### config.mk
export PLATFORM = asap7
export DESIGN_NAME = uart_tx_arbiter_flat
export DESIGN_NICKNAME = d
export VERILOG_FILES = /design/src/rtl/uart_tx_arbiter_if.sv /design/src/rtl/uart_tx_arbiter.sv /design/src/flat_wrapper.sv
export SDC_FILE = /design/constraint.sdc
export NUM_CORES = 1
export LEC_CHECK = 0
export BUFFER_PORTS_ARGS = -buffer_cell BUFx3_ASAP7_75t_R
export CELL_PAD_IN_SITES_DETAIL_PLACEMENT = 1
export CELL_PAD_IN_SITES_GLOBAL_PLACEMENT = 1
export CORE_MARGIN = 1
export CORE_UTILIZATION = 39
export CORNER = TC
export CTS_BUF_LIST = BUFx4_ASAP7_75t_R BUFx8_ASAP7_75t_R
export DETAILED_ROUTE_END_ITERATION = 10
export PLACE_DENSITY = 0.85
export SYNTH_ARGS = -nofsm -noshare
export SYNTH_HDL_FRONTEND = slang
export SYNTH_SLANG_ARGS = --single-unit
export TNS_END_PERCENT = 1
### constraint.sdc
# times in ps, capacitances in fF
create_clock -name clock -period 280 [get_ports clock]
set_input_delay 14 -clock clock [delete_from_list [all_inputs] [get_ports clock]]
set_output_delay 14 -clock clock [all_outputs]
set_load 2 [all_outputs]
### src/rtl/uart_tx_arbiter_if.sv
// Requester and transmitter handshake bundle for uart_tx_arbiter.
// The arbiter takes the slave side; requesters plus the UART TX core form the master side.
interface uart_tx_arbiter_if #(
    parameter int unsigned NUM_REQ = 2
);
    logic [NUM_REQ-1:0]   req_valid;
    logic [8*NUM_REQ-1:0] req_data;
    logic [NUM_REQ-1:0]   req_last;
    logic [NUM_REQ-1:0]   req_ready;
    logic [NUM_REQ-1:0]   grant;
    logic [7:0]           tx_byte;
    logic                 tx_start;
    logic                 tx_busy;
    logic                 abort;

    modport master (
        output req_valid, req_data, req_last, tx_busy,
        input  req_ready, grant, tx_byte, tx_start, abort
    );

    modport slave (
        input  req_valid, req_data, req_last, tx_busy,
        output req_ready, grant, tx_byte, tx_start, abort
    );
endinterface

### src/rtl/uart_tx_arbiter.sv
// Packet-atomic round-robin arbiter sharing one UART transmitter between NUM_REQ byte sources.
// Define UART_TX_ARB_WATCHDOG_EN to add the mid-packet stall watchdog (abort pulse).
module uart_tx_arbiter #(
    parameter int unsigned NUM_REQ        = 2,
    parameter int unsigned TIMEOUT_CYCLES = 200000
) (
    input logic              clock,
    input logic              reset,
    uart_tx_arbiter_if.slave bus
);

    if (NUM_REQ < 2 || NUM_REQ > 4 || TIMEOUT_CYCLES == 0) begin : g_bad_cfg
        $error("uart_tx_arbiter: NUM_REQ must be 2..4 and TIMEOUT_CYCLES nonzero");
    end

    typedef enum logic [1:0] {IDLE, HOLD, LAUNCH, DRAIN} state_t;

    state_t             state_q, state_d;
    logic [NUM_REQ-1:0] grant_q, grant_d;
    logic [1:0]         ptr_q, ptr_d;
    logic               last_q, last_d;
    logic [7:0]         tx_byte_q, tx_byte_d;

    logic               owner_valid;
    logic               owner_last;
    logic [7:0]         owner_data;
    logic [1:0]         owner_idx;
    logic [1:0]         ptr_next;
    logic [NUM_REQ-1:0] pick;
    logic               xfer;
    logic               wd_fire;

    // Owner view of the request bus, selected by the one-hot grant.
    always_comb begin
        owner_valid = 1'b0;
        owner_last  = 1'b0;
        owner_data  = '0;
        owner_idx   = '0;
        for (int unsigned j = 0; j < NUM_REQ; j++) begin
            if (grant_q[j]) begin
                owner_valid = bus.req_valid[j];
                owner_last  = bus.req_last[j];
                owner_data  = bus.req_data[8*j +: 8];
                owner_idx   = 2'(j);
            end
        end
        ptr_next = (32'(owner_idx) + 32'd1 >= NUM_REQ) ? '0 : owner_idx + 2'd1;
    end

    // First valid requester scanning upward from ptr_q with wrap-around.
    always_comb begin
        logic found;
        pick  = '0;
        found = 1'b0;
        for (int unsigned k = 0; k < NUM_REQ; k++) begin
            int unsigned cand;
            cand = 32'(ptr_q) + k;
            if (cand >= NUM_REQ) cand = cand - NUM_REQ;
            for (int unsigned j = 0; j < NUM_REQ; j++) begin
                if (!found && j == cand && bus.req_valid[j]) begin
                    pick[j] = 1'b1;
                    found   = 1'b1;
                end
            end
        end
    end

    assign xfer = (state_q == HOLD) && owner_valid && !bus.tx_busy;

`ifdef UART_TX_ARB_WATCHDOG_EN
    logic [31:0] wd_cnt_q, wd_cnt_d;
    logic        abort_q;

    // IDLE clears the count so every fresh grant starts from zero.
    always_comb begin
        wd_cnt_d = wd_cnt_q;
        wd_fire  = 1'b0;
        if (xfer || state_q == IDLE) begin
            wd_cnt_d = '0;
        end else if (state_q == HOLD && !owner_valid) begin
            if (wd_cnt_q + 32'd1 >= TIMEOUT_CYCLES) begin
                wd_fire  = 1'b1;
                wd_cnt_d = '0;
            end else begin
                wd_cnt_d = wd_cnt_q + 32'd1;
            end
        end
    end

    always_ff @(posedge clock) begin
        if (reset) begin
            wd_cnt_q <= '0;
            abort_q  <= 1'b0;
        end else begin
            wd_cnt_q <= wd_cnt_d;
            abort_q  <= wd_fire;
        end
    end

    assign bus.abort = abort_q;
`else
    assign wd_fire   = 1'b0;
    assign bus.abort = 1'b0;
`endif

    always_ff @(posedge clock) begin
        if (reset) begin
            state_q   <= IDLE;
            grant_q   <= '0;
            ptr_q     <= '0;
            last_q    <= 1'b0;
            tx_byte_q <= '0;
        end else begin
            state_q   <= state_d;
            grant_q   <= grant_d;
            ptr_q     <= ptr_d;
            last_q    <= last_d;
            tx_byte_q <= tx_byte_d;
        end
    end

    always_comb begin
        state_d   = state_q;
        grant_d   = grant_q;
        ptr_d     = ptr_q;
        last_d    = last_q;
        tx_byte_d = tx_byte_q;
        case (state_q)
            IDLE: begin
                if (|pick) begin
                    grant_d = pick;
                    state_d = HOLD;
                end
            end
            HOLD: begin
                if (xfer) begin
                    tx_byte_d = owner_data;
                    last_d    = owner_last;
                    state_d   = LAUNCH;
                end else if (wd_fire) begin
                    grant_d = '0;
                    ptr_d   = ptr_next;
                    state_d = IDLE;
                end
            end
            LAUNCH: state_d = DRAIN;
            DRAIN: begin
                if (!bus.tx_busy) begin
                    if (last_q) begin
                        grant_d = '0;
                        ptr_d   = ptr_next;
                        state_d = IDLE;
                    end else begin
                        state_d = HOLD;
                    end
                end
            end
            default: state_d = IDLE;
        endcase
    end

    always_comb begin
        bus.req_ready = '0;
        bus.tx_start  = 1'b0;
        if (state_q == HOLD && !bus.tx_busy) bus.req_ready = grant_q;
        if (state_q == LAUNCH) bus.tx_start = 1'b1;
    end

    assign bus.grant   = grant_q;
    assign bus.tx_byte = tx_byte_q;

endmodule
### src/flat_wrapper.sv
// flat-port wrapper written by rule: the top's interface ports become plain ports
module uart_tx_arbiter_flat 
#(
    parameter int unsigned NUM_REQ        = 2,
    parameter int unsigned TIMEOUT_CYCLES = 200000
)
  (clock, reset, bus_req_valid, bus_req_data, bus_req_last, bus_tx_busy, bus_req_ready, bus_grant, bus_tx_byte, bus_tx_start, bus_abort);
  uart_tx_arbiter_if #(.NUM_REQ(NUM_REQ)) bus_i ();
  input logic clock;
  input logic reset;
  input wire logic [$bits(bus_i.req_valid)-1:0] bus_req_valid;
  input wire logic [$bits(bus_i.req_data)-1:0] bus_req_data;
  input wire logic [$bits(bus_i.req_last)-1:0] bus_req_last;
  input wire logic [$bits(bus_i.tx_busy)-1:0] bus_tx_busy;
  output wire logic [$bits(bus_i.req_ready)-1:0] bus_req_ready;
  output wire logic [$bits(bus_i.grant)-1:0] bus_grant;
  output wire logic [$bits(bus_i.tx_byte)-1:0] bus_tx_byte;
  output wire logic [$bits(bus_i.tx_start)-1:0] bus_tx_start;
  output wire logic [$bits(bus_i.abort)-1:0] bus_abort;
  assign bus_i.req_valid = bus_req_valid;
  assign bus_i.req_data = bus_req_data;
  assign bus_i.req_last = bus_req_last;
  assign bus_i.tx_busy = bus_tx_busy;
  assign bus_req_ready = bus_i.req_ready;
  assign bus_grant = bus_i.grant;
  assign bus_tx_byte = bus_i.tx_byte;
  assign bus_tx_start = bus_i.tx_start;
  assign bus_abort = bus_i.abort;
  uart_tx_arbiter #(.NUM_REQ(NUM_REQ), .TIMEOUT_CYCLES(TIMEOUT_CYCLES)) u_core (.clock(clock), .reset(reset), .bus(bus_i));
endmodule
==> impl_metrics.toml, run 1 <==
[die]
die_w_um = 7.93
die_height_um = 7.93
coreArea_sq_um = 33.4
dieArea_sq_um = 62.9
row_count = 21
io_pins = 37
start_util_pct = 41.1

[cts]
htree_levels = 1
path_clk_slew_ps = 19
cts-root-buf = "BUFx4"
postCtsSetupBuffers = 0
cts.sinks = 14
cts_max_path_buffers = 2
clk_latency_ps = 50
cts_buffers = 3
cts_tree = "done"

[power]
p_sw_mw = 0.0405
internal-power_mw = 0.112
p_total_mw = 0.153
peakVddDrop_mv = 4.79
clock_power_share_pct = 33.9
power.static_leakage_nw = 17.1
power_density_nw_per_um2 = 8600
p_comb_share_pct = 23.1
switching_share_pct = 26.5
power_frac_seq_pct = 43.0

[worst_setup_path]
r2r_slack_ps = 46
end_kind = "output port"
path_delay_family = "flip-flops"
slowest_delay_ps = 79
critPathKind = "register to output port"
path_max_fanout = 11
r2r_start = "u_core.state_q[0]"
r2r_end = "u_core.bus.tx_byte[0]"
worstSetupStartpointType = "register"
timing.critical_path.mode_cell = "BUFx3"
cp.buffers_inverters = 3
crit_required_ps = 266
crit_slowest_cell = "DFFHQNx1"
worstSetupStartpoint = "u_core.bus.grant[1]"
r2r_cells = 3
arrival_ps = 234
path_cells = "INVx1 > BUFx3 > AND3x1 > BUFx3"

[placed_design]
dp_cells = 190
place_congestion = 0.466
dp_hpwl_um = 246
io_buffers = 35

[detailed_routing]
route.antenna.remaining_nets = 0
wirelength_um = 313
avgViaCountPerCell = 5.73
post-route-drc-count = 0
vias = 1123
drt_iter0_drc = 24
wl_per_cell_um = 1.60
first_pass_iters = 2

[sta]
slew_headroom_pct = 64.8
period_minus_slack_ps = 248
tightest_slew_ps = 112
holdWs_ps = 2.30
finClkSkew_ps = 2.55
finalSetupViolations = 0
finalHoldViolCount = 0
rsz0062_at_grt = "false"
fmax_ghz = 4.03
fin_crit_sh_pct = 88.6
setup_tns_ps = 0
final-max-slew-violation-count = 0

[worst_hold_path]
holdPathStages = 4
hp-class = "input pin to register"
whs_endpoint = "u_core.bus.grant[1]"
hold_start = "reset"

[synth]
yosysUniqueCellTypes = 22
synth_nets = 143
synthCells = 120
syn_area_per_cell_sq_um = 0.114
synth_top_area_share_pct = 29.8
synth_area_sq_um = 13.7
yosys_warnings = 1
synthTopCellsByArea = "DFFHQNx1 (30%), OA211x2 (18%), OAI21x1 (8.5%)"
synth_area_leader_cell = "DFFHQNx1"
ys_seq_area_share_pct = 29.8
ys_ff_latch = 14

[grt]
grt_pass1_vias = 1211
grt_use_total_pct = 6.66
grt_max_degree = 19
grt.overflow.total = 0
grt_pass1_wl_um = 518

[cells_and_area]
final_cells = 196
antenna_cells = 0
num-nets-final = 178
area_growth_pct = 29.4
drive_gt1_share_pct = 47.4

[status]
status = "completed"

[run]
drv_cap = 0
## layout make-up
type | instances | area, sq um
Fill cell | 273 | 15.6
Multi-Input combinational cell | 72 | 7.35
Sequential cell | 14 | 4.08
Timing Repair Buffer | 40 | 3.47
Tap cell | 42 | 1.22
Inverter | 23 | 1.11
Clock buffer | 4 | 0.481
Tie cell | 1 | 0.0437
## logic make-up (layout without fill, tap and decap cells)
| logic type | after synthesis | count (layout) | share of synthesized area [%] |
|---|---|---|---|
| AOI/OAI and AO/OA | 37 | 37 | 31.0 |
| buffers and inverters | 33 | 67 | 16.4 |
| DFF | 14 | 14 | 29.8 |
| other | 1 | 1 | 0.319 |
| and+or+nand+nor | 35 | 35 | 22.5 |
## worst register-to-register path, stage delays in order (launching register included)
cell      delay, ps
DFFHQNx1         69
NOR2x1           49
OA211x2          73
OA211x2          40
## Yosys cell counts
library cell and n:
AND2x2 4, AND3x1 11, AND3x2 1, AO21x1 1, AO32x1 1, AOI21x1 2
BUFx12f 1, BUFx2 4, BUFx3 3, BUFx6f 1, BUFx8 1, DFFHQNx1 14
INVx1 22, INVx8 1, NAND2x1 13, NOR2x1 2, OA211x2 21, OA21x2 2
OAI21x1 10, OR3x1 3, OR4x1 1, TIELOx1 1
## power by group through the flow
stage          clock [mW]  combinational (mW)  sequential, mW
3_5_place_dp            0              0.0350          0.0680
4_1_cts            0.0521              0.0356          0.0657
5_1_grt            0.0537              0.0370          0.0659
2_1_floorplan           0              0.0270          0.0660
6_report           0.0518              0.0352          0.0657
3_3_place_gp            0              0.0345          0.0679
## flip-flops by register name, summed over array words and instances (netlist names)
register / count
u_core.bus.tx_byte: 8
u_core.bus.grant: 2
u_core.state_q: 2
u_core.ptr_q: 1
u_core.last_q: 1
## routing by layer
| layer | vias up | track usage (%) | wire length, um |
|---|---|---|---|
| M1 | 469 | - | - |
| M2 | 569 | 12.5 | 112 |
| M3 | 61 | 14.2 | 150 |
| M4 | 24 | 2.89 | 30 |
| M5 | 0 | 2.79 | 19 |
| M6 | 0 | 0 | 0 |
| M7 | - | 0 | 0 |
## layout by cell type (no fill, tap or decap)
cell,Yosys,final
OA211x2,21,21
AO21x1,1,1
TIELOx1,1,1
AOI21x1,2,2
OA21x2,2,2
NAND2x1,13,13
BUFx8,1,1
AND3x2,1,1
DFFHQNx1,14,14
OAI21x1,10,10
BUFx4,0,3
NOR2x1,2,2
BUFx3,3,38
INVx8,1,1
AND2x2,4,4
INVx1,22,22
BUFx2,4,2
OR3x1,3,3
AND3x1,11,11
AO32x1,1,1
OR4x1,1,1
## worst max-delay path by stage
| stage | endpoint | cells after the start |
|---|---|---|
| finish | bus_req_ready[1] | 4 |
| global route | bus_req_ready[1] | 4 |
| CTS | bus_req_ready[1] | 4 |
| detailed placement | u_core.bus.tx_byte[0] | 4 |
| global placement | u_core.bus.tx_byte[6] | 3 |
| floorplan | u_core.bus.tx_byte[0] | 5 |
## through the flow
step	setup WS (ps)	util (%)	area, sq um
floorplan	71.0	-	13.7
global placement	52.3	51.3	17.1
detailed placement	48.9	51.3	17.1
CTS	30.7	53.2	17.8
global route	23.9	53.2	17.8
finish	31.8	53.2	17.8
## repair_timing
action | 4_1_cts | 5_1_grt
endpoints found under the hold margin | 1 | 0
hold buffers | 2 | 0
gates resized for setup | 0 | 0
No activity file was read; power rests on OpenSTA's default activity.
==> run 2, diff against run 1 <==
Settings changed: GPL_TIMING_DRIVEN set to 0.
==> run 2 against run 1 <==
The flow now finishes with violations (hold timing). Clock power is essentially flat. Non-clock buffer count grew 7. Die area is the same. Critical path depth is the same. Worst hold slack lost 3.2 ps. Combinational power grew 16%. Sequential share of layout area shrank 1.1 points. Clock-buffer cell count is the same. Register-to-register slack gained 15 ps. Critical path type unchanged.
==> impl_metrics.toml, run 2 (synthesis results as in run 1) <==
[status]
status = "finished with violations"
violations = "hold timing"

[grt]
grt.overflow.total = 0
grt_use_total_pct = 7.08
grt_pass1_vias = 1283
grt_max_degree = 11
grt_pass1_wl_um = 544

[cts]
cts.sinks = 14
cts-root-buf = "BUFx4"
cts_max_path_buffers = 2
path_clk_slew_ps = 20
cts_tree = "done"
cts_buffers = 3
htree_levels = 1
clk_latency_ps = 50

[sta]
rsz0062_at_grt = "false"
tightest_slew_ps = 66.1
final-max-slew-violation-count = 0
finalSetupViolations = 0
slew_headroom_pct = 79.3
holdWs_ps = -0.862
finClkSkew_ps = 2.58
fin_crit_sh_pct = 87.3
finalHoldViolCount = 1
fmax_ghz = 4.09
period_minus_slack_ps = 245
setup_tns_ps = 0

[die]
die_w_um = 7.93
row_count = 21
dieArea_sq_um = 62.9
coreArea_sq_um = 33.4
die_height_um = 7.93
io_pins = 37
start_util_pct = 41.1

[worst_setup_path]
crit_required_ps = 266
path_cells = "BUFx2 > INVx1 > AND2x2 > BUFx3"
critPathKind = "register to output port"
worstSetupStartpointType = "register"
path_max_fanout = 10
worstSetupStartpoint = "u_core.state_q[1]"
arrival_ps = 231
slowest_delay_ps = 79
crit_slowest_cell = "DFFHQNx1"
end_kind = "output port"
r2r_start = "u_core.state_q[0]"

[power]
peakVddDrop_mv = 5.12
power_density_nw_per_um2 = 8400
power.static_leakage_nw = 18.8

[placed_design]
dp_hpwl_um = 269
place_congestion = 0.463
io_buffers = 35
dp_cells = 197

[cells_and_area]
final_cells = 203
largest_reg_flops = 8
antenna_cells = 0
area_growth_pct = 35.8
final_cell_mix = "BUFx3 (38), INVx1 (22), OA211x2 (21)"
mostFrequentLayoutCell = "BUFx3"
num-nets-final = 185
drive_gt1_share_pct = 49.7

[worst_hold_path]
hp-class = "input pin to register"
hold_start = "bus_req_valid[1]"

[detailed_routing]
wirelength_um = 339
first_pass_iters = 2
route.antenna.remaining_nets = 0
vias = 1215
avgViaCountPerCell = 5.99
post-route-drc-count = 0
wl_per_cell_um = 1.67
drt_iter0_drc = 23

[run]
drv_cap = 0
[run 2: worst max-delay path: cells and delay by family, from the launching register on]
| kind | cells | cell delay [ps] |
|---|---|---|
| buffers and inverters | 3 | 78 |
| flip-flops | 1 | 79 |
| AND/OR/NAND/NOR | 1 | 23 |
[run 2: path summary, 6_finish.rpt]
| check | to | slack, ps | cells after the start |
|---|---|---|---|
| min reg2reg | u_core.bus.tx_byte[7] | 76 | 2 |
| max reg2reg | u_core.bus.tx_byte[2] | 61 | 5 |
| max | bus_tx_start | 35 | 4 |
| min | u_core.bus.grant[1] | -0.9 | 4 |
[run 2: area by class of cell]
type / instances / area [sq um]
plain buffers: 10 / 1.14
clock buffers: 4 / 0.481
fillers: 260 / 14.7
inverters: 23 / 1.11
multi-input cells: 72 / 7.35
flip-flops and latches: 14 / 4.08
well taps: 42 / 1.22
tie cells: 1 / 0.0437
repair buffers: 37 / 3.21
[run 2: metrics by stage]
stage | power, mW | util, % | hold WS [ps] | setup WS, ps | cell area (sq um)
after floorplan | 0.0930 | - | 8.71 | 71.0 | 13.7
after global placement | 0.106 | 54.0 | 25.3 | 60.6 | 18.0
after detailed placement | 0.107 | 54.0 | 25.8 | 56.4 | 18.0
after CTS | 0.157 | 55.8 | 0.103 | 34.9 | 18.6
after global routing | 0.160 | 55.8 | 2.53 | 26.6 | 18.6
final | 0.157 | 55.8 | -0.862 | 35.5 | 18.6
[run 2: layer usage]
layer	global-route usage, %	wire (um)	vias to the layer above
M7	0	0	-
M6	0	0	0
M5	3.07	22	0
M4	2.55	30	23
M3	15.3	165	69
M2	13.5	120	640
M1	-	-	483
[run 2: timing repair]
| item | CTS | global route |
|---|---|---|
| endpoints found under the hold margin | 1 | 0 |
| gates resized for setup | 0 | 0 |
| hold buffers | 2 | 0 |
| setup buffers | 0 | 0 |
[run 2: where the power goes]
part | leakage (nW) | total, mW | internal [mW] | switching (mW)
Combinational | 15.1 | 0.0409 | 0.0218 | 0.0191
Clock | 0.597 | 0.0517 | 0.0312 | 0.0205
Sequential | 3.09 | 0.0640 | 0.0622 | 0.00178
